### config.mk
export PLATFORM = asap7
export DESIGN_NAME = alu_dispatch
export DESIGN_NICKNAME = d
export VERILOG_FILES = /design/src/rtl/alu_pkg.sv /design/src/rtl/alu_md_timer.sv /design/src/rtl/alu_dispatch.sv
export SDC_FILE = /design/constraint.sdc
export NUM_CORES = 1
export LEC_CHECK = 0
export ABC_CLOCK_PERIOD_IN_PS = 500
export BUFFER_PORTS_ARGS = -buffer_cell BUFx2_ASAP7_75t_R
export CELL_PAD_IN_SITES_DETAIL_PLACEMENT = 1
export CELL_PAD_IN_SITES_GLOBAL_PLACEMENT = 1
export CORE_ASPECT_RATIO = 1.75
export CORE_MARGIN = 1.2
export CORE_UTILIZATION = 25
export CORNER = TC
export DETAILED_ROUTE_END_ITERATION = 10
export PLACE_DENSITY_LB_ADDON = 0.15
export SLEW_MARGIN = 10
export SYNTH_ARGS = -nofsm -noshare
export SYNTH_HDL_FRONTEND = slang
export SYNTH_HIERARCHICAL = 1
export SYNTH_MINIMUM_KEEP_SIZE = 0
export SYNTH_SLANG_ARGS = --single-unit
### constraint.sdc
# times in ps, capacitances in fF
create_clock -name clk -period 500 [get_ports clk]
set_input_delay 50 -clock clk [delete_from_list [all_inputs] [get_ports clk]]
set_output_delay 50 -clock clk [all_outputs]
set_load 0.5 [all_outputs]
### src/rtl/alu_pkg.sv
// Shared opcode constants, FSM state type and opcode helpers for the ALU dispatcher.
package alu_pkg;

   localparam logic [3:0] OP_ADD  = 4'b0000;
   localparam logic [3:0] OP_LDST = 4'b1000;
   localparam logic [3:0] OP_SUB  = 4'b0001;
   localparam logic [3:0] OP_MUL  = 4'b0010;
   localparam logic [3:0] OP_DIV  = 4'b0011;
   localparam logic [3:0] OP_AND  = 4'b0100;
   localparam logic [3:0] OP_OR   = 4'b0111;
   localparam logic [3:0] OP_IDLE = 4'b1111;

   typedef enum logic [1:0] {
      ST_IDLE = 2'd0,
      ST_EXEC = 2'd1,
      ST_DONE = 2'd2
   } state_e;

   function automatic logic is_multicycle(input logic [3:0] op);
      return (op == OP_MUL) || (op == OP_DIV);
   endfunction

   function automatic logic is_legal(input logic [3:0] op);
      logic legal;
      case (op)
         OP_ADD, OP_LDST, OP_SUB, OP_MUL, OP_DIV, OP_AND, OP_OR: legal = 1'b1;
         default:                                               legal = 1'b0;
      endcase
      return legal;
   endfunction

endpackage

### src/rtl/alu_md_timer.sv
// Loadable 4-bit down-counter that paces how long the ALU inputs are held.
module alu_md_timer (
   input  logic       clk,
   input  logic       rst_n,
   input  logic       load_i,
   input  logic [3:0] load_val_i,
   input  logic       dec_i,
   output logic       zero_o
);

   logic [3:0] cnt_q, cnt_d;

   always_comb begin
      cnt_d = cnt_q;
      if (load_i)
         cnt_d = load_val_i;
      else if (dec_i && (cnt_q != 4'd0))
         cnt_d = cnt_q - 4'd1;
   end

   always_ff @(posedge clk or negedge rst_n) begin
      if (!rst_n) cnt_q <= 4'd0;
      else        cnt_q <= cnt_d;
   end

   assign zero_o = (cnt_q == 4'd0);

endmodule

### src/rtl/alu_dispatch.sv
// Execute-stage front end: holds ALU inputs for the op latency, captures results
// and hands them to writeback over a valid/ready handshake.
module alu_dispatch
   import alu_pkg::*;
#(
   parameter int WIDTH     = 16,
   parameter int MD_CYCLES = 4
) (
   input  logic             clk,
   input  logic             rst_n,
   input  logic             in_valid,
   output logic             in_ready,
   input  logic [3:0]       in_op,
   input  logic [WIDTH-1:0] in_a,
   input  logic [WIDTH-1:0] in_b,
   input  logic [3:0]       in_rd,
   output logic [WIDTH-1:0] alu_a,
   output logic [WIDTH-1:0] alu_b,
   output logic [3:0]       alu_ctrl,
   input  logic [WIDTH-1:0] alu_op1,
   input  logic [WIDTH-1:0] alu_r15,
   output logic             out_valid,
   input  logic             out_ready,
   output logic [WIDTH-1:0] out_result,
   output logic [3:0]       out_rd,
   output logic [WIDTH-1:0] out_r15,
   output logic             out_r15_we,
   output logic             out_err
);

   localparam logic [3:0] MD_LOAD = 4'(MD_CYCLES - 1);

   state_e           state_q, state_d;
   logic [3:0]       op_q, op_d, rd_q, rd_d;
   logic [WIDTH-1:0] a_q, a_d, b_q, b_d;
   logic             vld_q, vld_d, we_q, we_d, err_q, err_d;
   logic [WIDTH-1:0] res_q, res_d, r15_q, r15_d;
   logic [3:0]       ord_q, ord_d;
   logic             t_load, t_dec, t_zero;
   logic [3:0]       t_load_val;

   alu_md_timer u_timer (
      .clk        (clk),
      .rst_n      (rst_n),
      .load_i     (t_load),
      .load_val_i (t_load_val),
      .dec_i      (t_dec),
      .zero_o     (t_zero)
   );

   always_comb begin
      state_d    = state_q;
      op_d       = op_q;
      a_d        = a_q;
      b_d        = b_q;
      rd_d       = rd_q;
      vld_d      = vld_q;
      res_d      = res_q;
      r15_d      = r15_q;
      we_d       = we_q;
      err_d      = err_q;
      ord_d      = ord_q;
      in_ready   = 1'b0;
      t_load     = 1'b0;
      t_load_val = 4'd0;
      t_dec      = 1'b0;

      case (state_q)
         ST_IDLE: in_ready = 1'b1;
         ST_EXEC: begin
            if (t_zero) begin
               state_d = ST_DONE;
               vld_d   = 1'b1;
               ord_d   = rd_q;
               if (!is_legal(op_q)) begin
                  res_d = '0;
                  r15_d = '0;
                  we_d  = 1'b0;
                  err_d = 1'b1;
               end else if ((op_q == OP_DIV) && (b_q == '0)) begin
                  // ALU output is meaningless here; report saturated quotient and dividend
                  res_d = '1;
                  r15_d = a_q;
                  we_d  = 1'b1;
                  err_d = 1'b1;
               end else begin
                  res_d = alu_op1;
                  r15_d = is_multicycle(op_q) ? alu_r15 : '0;
                  we_d  = is_multicycle(op_q);
                  err_d = 1'b0;
               end
            end else begin
               t_dec = 1'b1;
            end
         end
         ST_DONE: begin
            in_ready = out_ready;
            if (out_ready) begin
               vld_d   = 1'b0;
               state_d = ST_IDLE;
            end
         end
         default: state_d = ST_IDLE;
      endcase

      if (in_ready && in_valid) begin
         state_d    = ST_EXEC;
         op_d       = in_op;
         a_d        = in_a;
         b_d        = in_b;
         rd_d       = in_rd;
         t_load     = 1'b1;
         t_load_val = is_multicycle(in_op) ? MD_LOAD : 4'd0;
      end
   end

   always_ff @(posedge clk or negedge rst_n) begin
      if (!rst_n) begin
         state_q <= ST_IDLE;
         op_q    <= OP_IDLE;
         a_q     <= '0;
         b_q     <= '0;
         rd_q    <= 4'd0;
         vld_q   <= 1'b0;
         res_q   <= '0;
         r15_q   <= '0;
         we_q    <= 1'b0;
         err_q   <= 1'b0;
         ord_q   <= 4'd0;
      end else begin
         state_q <= state_d;
         op_q    <= op_d;
         a_q     <= a_d;
         b_q     <= b_d;
         rd_q    <= rd_d;
         vld_q   <= vld_d;
         res_q   <= res_d;
         r15_q   <= r15_d;
         we_q    <= we_d;
         err_q   <= err_d;
         ord_q   <= ord_d;
      end
   end

   assign alu_a      = a_q;
   assign alu_b      = b_q;
   assign alu_ctrl   = (state_q == ST_EXEC) ? op_q : OP_IDLE;
   assign out_valid  = vld_q;
   assign out_result = res_q;
   assign out_r15    = r15_q;
   assign out_r15_we = we_q;
   assign out_err    = err_q;
   assign out_rd     = ord_q;

endmodule

Word level (Yosys, flattened, before mapping)
Cells that the tools add are included.

word-level totals
  register bits = 85

operators by class
  equal/unequal tests = 15
  $add $sub $neg = 1
  multiplexer cells = 28
  reductions and logical operators = 16

operator list
  kind                                                                   count
  16-bit 2-to-1 mux                                                      5
  4-bit by 2-bit equality test with 1-bit output, second input constant  4
  16-bit logical NOT                                                     1
  1-bit 2-to-1 mux                                                       12
  4-bit 2-to-1 mux                                                       3
  2-bit 2-to-1 mux                                                       5
  4-bit by 3-bit equality test with 1-bit output, second input constant  2
  4-bit logical NOT                                                      2
  7-bit OR reduction                                                     1
  2-bit != test, second input constant                                   3
  3-bit != test, second input constant                                   2
  2-bit case mux with 3 select lines                                     1
  3-bit AND reduction                                                    2
  4-bit by 1-bit equality test with 1-bit output, second input constant  1
  4-bit equality test, second input constant                             1
  1-bit case mux with 2 select lines                                     2
  2-bit nonzero test                                                     2
  4-bit nonzero test                                                     1
  4-bit by 1-bit subtractor with 4-bit output, second input constant     1
  1-bit logical AND                                                      3
  2-bit by 1-bit equality test with 1-bit output, second input constant  1
  2-bit equality test, second input constant                             1
  2-bit logical NOT                                                      1
  1-bit logical OR                                                       2
  2-bit AND reduction                                                    1

Depth between registers and ports, before layout
Gate-level depths: netlist of the first run.

  word-level depth = 6
  depth in mapped cells = 8

By module
The synthesis of the first run kept the hierarchy.

by module, submodules not included
  module        cells an instance  seq. area each (µm²)  times used  area each (µm²)
  alu_dispatch  352                30.705                1           55.929
  alu_md_timer  26                 1.516                 1           3.732

Least setup slack after synthesis of the first run
Ideal clock, no wire load.

  path kind = flip-flop to flip-flop
  start = reg state_q[1]
  end = reg u_timer.cnt_q[0]
  data arrival time = 281.8 ps
  path slack = 198.8 ps
  period minus slack after synthesis = 301.2 ps
  stages on the path, launching flop included = 9
  cell sequence = DFFASRHQNx1 -> OA21x2 -> AND2x2 -> BUFx2 -> BUFx2 -> BUFx2 -> INVx1 -> AND3x1 -> AO222x2

on the way
  cells in the longest elaborated chain, start to end = 5
  elaborated cells on any way between the ends = 11
  classes of those cells = eq/ne: 2; mux: 5; reduce/logical: 4

RTL lines
  what                                                             RTL line             source
  from (decl)                                                      alu_dispatch.sv:33   state_e state_q, state_d;
  from (signal assigned)                                           alu_dispatch.sv:131  state_q <= state_d;
  2-bit equality test / 2-bit logical NOT (equally long branches)  alu_dispatch.sv:68   case (state_q)
  1-bit case mux with 2 select lines *                             alu_dispatch.sv:68
  net in_ready                                                     alu_dispatch.sv:12   output logic in_ready,
  1-bit logical AND *                                              alu_dispatch.sv:106  if (in_ready && in_valid) begin
  2-bit 2-to-1 mux / 1-bit 2-to-1 mux (equally long branches)      alu_dispatch.sv:106
  4-bit 2-to-1 mux / 2-bit nonzero test (equally long branches)    -
  to (signal assigned)                                             alu_md_timer.sv:23   else cnt_q <= cnt_d;
  to (decl)                                                        alu_md_timer.sv:11   logic [3:0] cnt_q, cnt_d;

Mark *: on every way through the listed nets, which the timed path passes. The rest lies on a longest branch.
A chain may end at the register's enable or synchronous reset.

Final worst setup path of the first run
  start = reg u_timer.cnt_q[0]
  end = reg res_q[8] (netlist: out_result[8])

on the way
  cells in the longest elaborated chain, start to end = 2

RTL lines
  what                                  RTL line             source
  4-bit logical NOT                     alu_md_timer.sv:26   assign zero_o = (cnt_q == 4'd0);
  net t_zero                            alu_dispatch.sv:39   logic t_load, t_dec, t_zero;
  2-bit AND reduction (no source line)  -
  to (signal assigned)                  alu_dispatch.sv:137  res_q <= res_d;
  to (decl)                             alu_dispatch.sv:37   logic [WIDTH-1:0] res_q, res_d, r15_q, r15_d;

The timed path passes the listed nets, and every way through them passes these cells.

==> results of run 1 <==
## worst max-delay path, cell delays in order, from the launching register on
cell and delay, ps:
DFFASRHQNx1 82, AND4x2 56, AND3x1 66, OA21x2 60
AND2x2 49, AO221x2 33
## synthesized netlist by cell type, drive strengths merged
master / n / area (sq um)
AO221: 16 / 2.48
AOI21: 2 / 0.233
OA21: 8 / 0.816
DFFASRHQN: 85 / 32.2
AOI211: 17 / 2.97
TIELO: 1 / 0.0437
OA31: 2 / 0.437
OR2: 3 / 0.262
TIEHI: 2 / 0.0875
AO222: 1 / 0.175
BUF: 23 / 2.10
NAND3: 1 / 0.160
AND2: 5 / 0.496
NOR2: 44 / 3.85
NAND2: 11 / 0.962
AND4: 5 / 0.525
INV: 79 / 3.47
AO21: 43 / 3.76
OA211: 1 / 0.117
AND5: 1 / 0.117
OR3: 1 / 0.0875
AOI22: 1 / 0.146
AND3: 10 / 0.875
AOI221: 16 / 3.27
## cells by family after synthesis
logic type	synth area share (%)
flops	54.0
simple gates	12.3
buf+inv	9.34
other cells	0.220
compound gates	24.1
## flip-flops by register name (all words and copies together), names as in the netlist
| signal | cells |
|---|---|
| out_result | 16 |
| op_q | 4 |
| out_valid | 1 |
| alu_a | 16 |
| out_r15 | 16 |
| state_q | 2 |
| out_err | 1 |
| alu_b | 16 |
| out_rd | 4 |
| out_r15_we | 1 |
| rd_q | 4 |
| u_timer/cnt_q | 4 |
## cells in the final DEF (no fill, tap or decap)
| cell type | n |
|---|---|
| OA31x2 | 2 |
| INVx4 | 2 |
| AOI22x1 | 1 |
| OA211x2 | 1 |
| NAND3x1 | 1 |
| AOI211x1 | 17 |
| AOI221x1 | 16 |
| AND2x2 | 4 |
| INVx1 | 78 |
| AO21x1 | 43 |
| INVx2 | 1 |
| TIELOx1 | 2 |
| AOI21x1 | 2 |
| BUFx6f | 1 |
| AND3x1 | 10 |
| AO221x2 | 10 |
| AO222x2 | 1 |
| AND4x2 | 1 |
| AND5x1 | 1 |
| OR3x1 | 1 |
| OA21x2 | 8 |
| BUFx2 | 210 |
| BUFx4 | 9 |
| DFFASRHQNx1 | 85 |
| INVx3 | 2 |
| NAND2x1 | 11 |
| AO221x1 | 6 |
| BUFx3 | 5 |
| OR2x2 | 3 |
| NOR2x1 | 44 |
| AND4x1 | 4 |
| TIEHIx1 | 85 |
| BUFx10 | 3 |
| AND2x4 | 1 |
## layer usage
metal / up-vias / GRT usage (%)
M7: - / 0
M6: 0 / 0
M5: 0 / 3.79
M4: 95 / 2.19
M3: 236 / 13.1
M2: 2553 / 12.1
M1: 1741 / -
## power groups by stage
stage / sequential, mW / clock (mW) / combinational (mW)
3_3_place_gp: 0.427 / 0 / 0.432
5_1_grt: 0.429 / 0.146 / 0.469
4_1_cts: 0.422 / 0.140 / 0.445
6_report: 0.421 / 0.135 / 0.437
2_1_floorplan: 0.415 / 0 / 0.295
3_5_place_dp: 0.428 / 0 / 0.435
## worst paths after layout
| path | startpoint | endpoint | slack [ps] | cells after the start |
|---|---|---|---|---|
| setup / recovery | u_timer/cnt_q[0] | out_result[8] | 130 | 5 |
| hold / removal | alu_r15[11] | out_r15[11] | 5 | 3 |
| setup reg to reg | u_timer/cnt_q[0] | out_result[8] | 130 | 5 |
| hold reg to reg | out_err | out_err | 61 | 1 |
| max in group asynchronous | rst_n | out_rd[1] | 348 | 3 |
| min in group asynchronous | rst_n | rd_q[2] | 13 | 2 |
## area by class of cell
type                    instances  area (sq um)
flip-flops and latches         85          32.2
fillers                      1446           152
inverters                      79          3.47
multi-input cells             188          21.7
well taps                     150          4.37
clock buffers                  12          1.53
repair buffers                216          15.9
tie cells                      87          3.81
clock inverters                 4         0.321
## timing repair
action	CTS	global route
hold buffers	52	8
hold endpoints to repair	52	8
setup endpoints to repair	0	0
==> results.tsv, run 1 <==
metric	value	unit
tightest_slew	212	ps
die_w	14.1	um
wirelength	1640	um
drc	0	
stdcell_area	83.4	sq um
pwr_density_cell	11900	nW/um^2
die_y	22.8	um
cts_htree_levels	3	
hold_class	input pin to flop	
finish.utilization	35.5	%
start_util	25.4	%
startpoint_type	flop	
finalSetupViolCount	0	
vias_per_cell	5.63	
synth_cell_types	31	
min_period	370	ps
num_antenna_cells	0	
grt_max_degree	56	
drive_gt1_share	39.3	%
wire_per_inst	1.99	um
cts-resized-gates	0	
timing.setup.tns	0	ps
fin_crit_sh	74.0	%
combPwrFrac	44.0	%
power_frac_clock	13.6	%
clock.fmax	2700	MHz
coreArea	235	sq um
grt_pass1_vias	4581	
layout_setup_ws	130	ps
m4_length	106	um
gp_congestion	0.522	
netlist_area	59.7	sq um
tritoncts	done	
ys_seq_area_share	54.0	%
num-nets-final	742	
switching_power	0.363	mW
place_area	77.1	sq um
vias	4625	
hold_violations	0	
wl_m3	836	um
p_int	0.630	mW
synthToLayoutAreaGrowth	39.7	%
synth-warning-count	33	
wl_m2	590	um
cts.sinks	85	
dp_cells	745	
stdcell_count	821	
path_class	flop to flop	
synthCells	378	
dp_hpwl	1190	um
path_clk_slew	28	ps
first_pass_iters	4	
fin_skew	5.15	ps
grt_usage	6.37	%
cts_buffers	9	
clk_latency	69	ps
yosys_register_bits	85	
status	completed	
p_leak	49.3	nW
drt-initial-drc-count	111	
gr-total-overflow	0	
holdWs	5.19	ps
portBuffers	151	
cap_violations	0	
top_layer	M5	
top_level_ports	152	
post-place-ws	130	ps
relSlewSlack	33.7	%
postCtsSetupRepairBufs	0	
clock-root-buffer	BUFx4	
pwr-share-seq	42.4	%
syn_avg_cell_area	0.158	sq um
power_switching_share	36.6	%
rsz0062_at_grt	no	
die-area	321	sq um
postRouteAntennaNets	0	
max-vdd-ir-drop	1820	uV
critPathCaptureType	flop	
required	550	ps
clockBufferDepth	2	
row_count	75	
grt_pass1_wl	2510	um
crit_arrival	420	ps
crit_path_max_fanout	18	
drv_slew	0	
total_power	0.994	mW
No activity file was read; power rests on OpenSTA's default activity.
==> run 2, diff against run 1 <==
Settings changed: ABC_CLOCK_PERIOD_IN_PS 500 to 322.
Clock period 500 ps to 322 ps, I/O delays scaled along.
==> run 2 against run 1 <==
Against the previous run: utilization grew 2.1 points; global-route usage grew 0.085 points; sequential power grew 53%; flip-flop and latch count is the same; clock skew shrank 0.59 ps; register-to-register slack lost 120 ps; routed wire length grew 0.92%; largest power group unchanged.
==> results.tsv, run 2 (synthesized netlist as in run 1, its figures left out) <==
metric	value	unit
grt_use_m4	2.39	%
cap_violations	0	
fin_skew	4.56	ps
cts_htree_levels	3	
die_y	22.8	um
clock-root-buffer	BUFx4	
rsz0062_at_grt	no	
tightest_slew	142	ps
fill_cells	1498	
clockBufferDepth	2	
gr-total-overflow	0	
gp_congestion	0.506	
vias	4885	
total_power	1.55	mW
wirelength	1650	um
clock.fmax	3200	MHz
power_frac_clock	11.9	%
vias_per_cell	5.49	
grt_pass1_wl	2610	um
path_cells	AND4x1 > AND5x1 > AND3x1 > BUFx3 > AND2x6 > AOI221x1	
postRouteAntennaNets	0	
cpPeakStageDelay	71	ps
grt_usage	6.45	%
die_w	14.1	um
stdcell_count	889	
grt_use_m2	12.2	%
layout_setup_ws	9.72	ps
pwr_density_cell	17500	nW/um^2
grt_pass1_vias	5111	
relSlewSlack	55.7	%
finalSetupViolCount	0	
top_level_ports	152	
pwr-share-seq	41.7	%
drt-initial-drc-count	112	
switching_power	0.558	mW
top_usage_layer	M3	
hold_class	input pin to flop	
portBuffers	151	
crit_arrival	368	ps
path_clk_slew	26	ps
fin_crit_sh	97.0	%
holdWs	6.91	ps
wire_per_inst	1.86	um
post-place-ws	10.8	ps
clk_latency	66	ps
postCtsSetupRepairBufs	0	
use_m3	13.8	%
dp_cells	756	
p_int	0.990	mW
first_pass_iters	2	
num_antenna_cells	0	
p_leak	54.6	nW
final_cell_mix	BUFx2, DFFASRHQNx1, TIEHIx1	
crit_buf_inv	1	
combPwrFrac	46.5	%
status	completed	
power_switching_share	36.1	%
die-area	321	sq um
drc	0	
timing.setup.tns	0	ps
min_period	312	ps
coreArea	235	sq um
grt_max_degree	52	
hold_violations	0	
cpLargestDelayFamily	simple AND/OR/NAND/NOR gates	
synthToLayoutAreaGrowth	48.2	%
num-nets-final	811	
startpoint_type	flop	
required	377	ps
row_count	75	
cts_buffers	9	
drv_slew	0	
max-vdd-ir-drop	2620	uV
cts.sinks	85	
path_class	flop to flop	
crit_path_max_fanout	16	
critPathCaptureType	flop	
start_util	25.4	%
cp_slowest_cell	DFFASRHQNx1	
tritoncts	done	
final_common_cell	BUFx2	
dp_hpwl	1220	um
drive_gt1_share	44.9	%
-- run 2: cell type report --
| cell class | count | area (sq um) | share of cell area, % |
|---|---|---|---|
| Tap cell | 150 | 4.37 | 4.95 |
| Tie cell | 87 | 3.81 | 4.30 |
| Clock buffer | 14 | 1.49 | 1.68 |
| Multi-Input combinational cell | 188 | 21.8 | 24.6 |
| Timing Repair Buffer | 285 | 21.2 | 24.0 |
| Clock inverter | 1 | 0.0729 | 0.0825 |
| Sequential cell | 85 | 32.2 | 36.5 |
| Inverter | 79 | 3.47 | 3.93 |
-- run 2: power groups by stage --
stage | registers [mW] | clock network (mW) | logic [mW]
finish | 0.645 | 0.184 | 0.720
global route | 0.658 | 0.200 | 0.772
CTS | 0.648 | 0.190 | 0.733
detailed placement | 0.657 | 0 | 0.706
global placement | 0.654 | 0 | 0.701
floorplan | 0.644 | 0 | 0.457
-- run 2: final timing paths --
check	startpoint	end	slack [ps]	cells past startpoint
min in group asynchronous	rst_n	alu_b[15]	7	4
max in group asynchronous	rst_n	out_r15[8]	214	5
setup reg to reg	alu_b[9]	out_r15[1]	10	6
hold reg to reg	out_err	out_err	60	1
setup / recovery	alu_b[9]	out_r15[1]	10	6
hold / removal	alu_op1[15]	out_result[15]	7	3
-- run 2: worst register-to-register path, stage delays in order, from the launching register on --
cell and delay (ps):
DFFASRHQNx1 71, AND4x1 35, AND5x1 47, AND3x1 36, BUFx3 39, AND2x6 48, AOI221x1 27
-- run 2: what timing repair did --
item | CTS | global route
setup endpoints to repair | 0 | 11
hold buffers | 115 | 3
resized for setup | 0 | 1
hold endpoints to repair | 108 | 3
-- run 2: through the flow --
| stage | area, sq um | utilization, % |
|---|---|---|
| after floorplan | 63.3 | - |
| after global placement | 78.2 | 33.3 |
| after detailed placement | 78.2 | 33.3 |
| after CTS | 88.2 | 37.5 |
| after global routing | 88.4 | 37.6 |
| final | 88.4 | 37.6 |
-- run 2: routing by layer --
metal | up-vias | routed length [um]
M5 | 0 | 91
M3 | 246 | 855
M7 | - | 0
M6 | 0 | 0
M4 | 95 | 117
M1 | 1878 | -
M2 | 2666 | 585
==> run 3, diff against run 2 <==
Settings changed: ABC_AREA from default to 1, RECOVER_POWER from default to 25.
==> run 3 against run 2 <==
Against the previous run: via count increased by 7.3%; cell area is 4.9% higher; combinational power grew 21%; critical path depth grew 1; flip-flop and latch count stayed put; clock skew decreased by 0.17 ps; worst setup slack worse by 4.6 ps; count of clock-buffer cells in the layout did not move; largest cell class unchanged.
==> results.tsv, run 3 <==
metric	value	unit
status	completed	
wire_per_inst	1.88	um
gr-total-overflow	0	
path_clk_slew	25	ps
p_leak	60.9	nW
grt_pass1_vias	5488	
drv_slew	0	
synth-warning-count	33	
dp_cells	863	
tightest_slew	229	ps
grt_usage	6.70	%
final_cell_mix	BUFx2, INVx1, DFFASRHQNx1, TIEHIx1, NAND2x1	
holdWs	12.3	ps
ys.flop_type	DFFASRHQNx1	
vias_per_cell	5.36	
num_antenna_cells	0	
path_class	flop to flop	
yosysMostFrequentCell	INVx1	
synth_top_area_share	49.0	%
dp_hpwl	1350	um
cpPeakStageDelay	77	ps
critPathCaptureType	flop	
crit_buf_inv	2	
drive_gt1_share	39.7	%
cts_buffers	9	
fin_skew	4.39	ps
stdcell_area	92.8	sq um
finish.utilization	36.1	%
start_util	25.6	%
hold_class	input pin to flop	
drt-initial-drc-count	67	
hold_violations	0	
syn_avg_cell_area	0.135	sq um
async_reset_ff_share	100	%
cp_slowest_cell	DFFASRHQNx1	
die_w	14.7	um
row_count	78	
die_y	23.9	um
crit_path_max_fanout	59	
relSlewSlack	28.5	%
vias	5241	
netlist_area	65.7	sq um
tritoncts	done	
yosysTopAreaCell	DFFASRHQNx1	
startpoint_type	flop	
final_common_cell	BUFx2	
yosys_register_bits	85	
required	370	ps
crit_top_cell	NAND2x2	
cpLargestDelayFamily	simple AND/OR/NAND/NOR gates	
finalSetupViolCount	0	
path_cells	NAND2x2 > OR2x4 > INVx1 > NAND2x2 > BUFx10 > AND2x2 > AOI21x1	
grt_pass1_wl	2880	um
clockBufferDepth	2	
first_pass_iters	4	
crit_arrival	365	ps
drc	0	
postRouteAntennaNets	0	
clock-root-buffer	BUFx4	
top_level_ports	152	
portBuffers	151	
ys_seq_area_share	49.0	%
min_period	317	ps
grt_max_degree	60	
coreArea	257	sq um
clk_latency	67	ps
synthToLayoutAreaGrowth	41.1	%
synth_commonest_cells	INVx1, DFFASRHQNx1, NAND2x1	
pwr_density_cell	17900	nW/um^2
rsz0062_at_grt	yes	
die-area	350	sq um
wirelength	1830	um
clock.fmax	3160	MHz
fin_crit_sh	98.4	%
cap_violations	0	
gp_congestion	0.542	
cts.sinks	85	
max-vdd-ir-drop	4080	uV
synth_cell_types	26	
place_area	84.0	sq um
num-nets-final	893	
synthCells	488	
stdcell_count	977	
cts_htree_levels	3	
netlist_top_cells_area	DFFASRHQNx1, NAND2x1, AO21x1	
## run 3: per-stage QoR
| stage | setup WS, ps | total power, mW | TNS, ps |
|---|---|---|---|
| after detailed placement | 18.0 | 1.48 | 0 |
| after global placement | 23.0 | 1.47 | 0 |
| after global routing | -1.88 | 1.75 | -4.02 |
| after CTS | 1.43 | 1.68 | 0 |
| after floorplan | 33.1 | 1.22 | 0 |
| final | 5.10 | 1.66 | 0 |
## run 3: worst min-delay path: cells and delay by family
| kind | cells | cell delay (ps) |
|---|---|---|
| AO/OA/AOI/OAI | 1 | 17 |
| buffers and inverters | 2 | 32 |
| AND/OR/NAND/NOR | 1 | 15 |
## run 3: final cells by class
cell class                      instances  area, sq um
Multi-Input combinational cell        283         27.2
Clock buffer                           14         1.49
Tie cell                               87         3.81
Inverter                               92         4.11
Sequential cell                        85         32.2
Timing Repair Buffer                  259         19.3
Tap cell                              156         4.55
Fill cell                            1654          164
Clock inverter                          1       0.0729
## run 3: cells by family (layout without fill, tap and decap cells)
kind of cell | after synthesis | count (layout) | synth area share [%]
AOI/OAI and AO/OA | 110 | 110 | 17.3
xor gates and xnor gates | 1 | 1 | 0.244
buffers and inverters | 117 | 366 | 9.38
DFF | 85 | 85 | 49.0
other | 3 | 87 | 0.200
and+or+nand+nor | 172 | 172 | 23.8
## run 3: timing repair
| action | 4_1_cts | 5_1_grt |
|---|---|---|
| setup endpoints to repair | 1 | 9 |
| endpoints found under the hold margin | 111 | 3 |
| hold buffers | 95 | 3 |
| gates cloned | 0 | 0 |
| setup buffers | 0 | 1 |
| gates resized for setup | 2 | 2 |
## run 3: final timing paths
| check | from | to | slack (ps) | cells after the start |
|---|---|---|---|---|
| hold / removal | in_b[1] | alu_b[1] | 12 | 4 |
| max in group asynchronous | rst_n | alu_a[2] | 126 | 4 |
| min in group asynchronous | rst_n | alu_b[1] | 38 | 3 |
| hold reg to reg | out_err | out_err | 59 | 1 |
| setup reg to reg | u_timer/cnt_q[1] | out_r15[2] | 5 | 7 |
| setup / recovery | u_timer/cnt_q[1] | out_r15[2] | 5 | 7 |
## run 3: where the power goes
group / switching, mW / internal (mW) / leakage [nW]
Clock: 0.102 / 0.0813 / 1.83
Sequential: 0.0850 / 0.521 / 14.5
Combinational: 0.454 / 0.417 / 44.5
## run 3: routing by layer
metal | global-route usage [%] | vias to the layer above | wire (um) | part of all wire, %
M4 | 2.53 | 72 | 145 | 7.9
M6 | 0 | 0 | 0 | 0
M1 | - | 2075 | - | -
M3 | 14.0 | 230 | 916 | 50
M5 | 3.26 | 0 | 100 | 5.5
M7 | 0 | - | 0 | 0
M2 | 12.9 | 2864 | 669 | 37
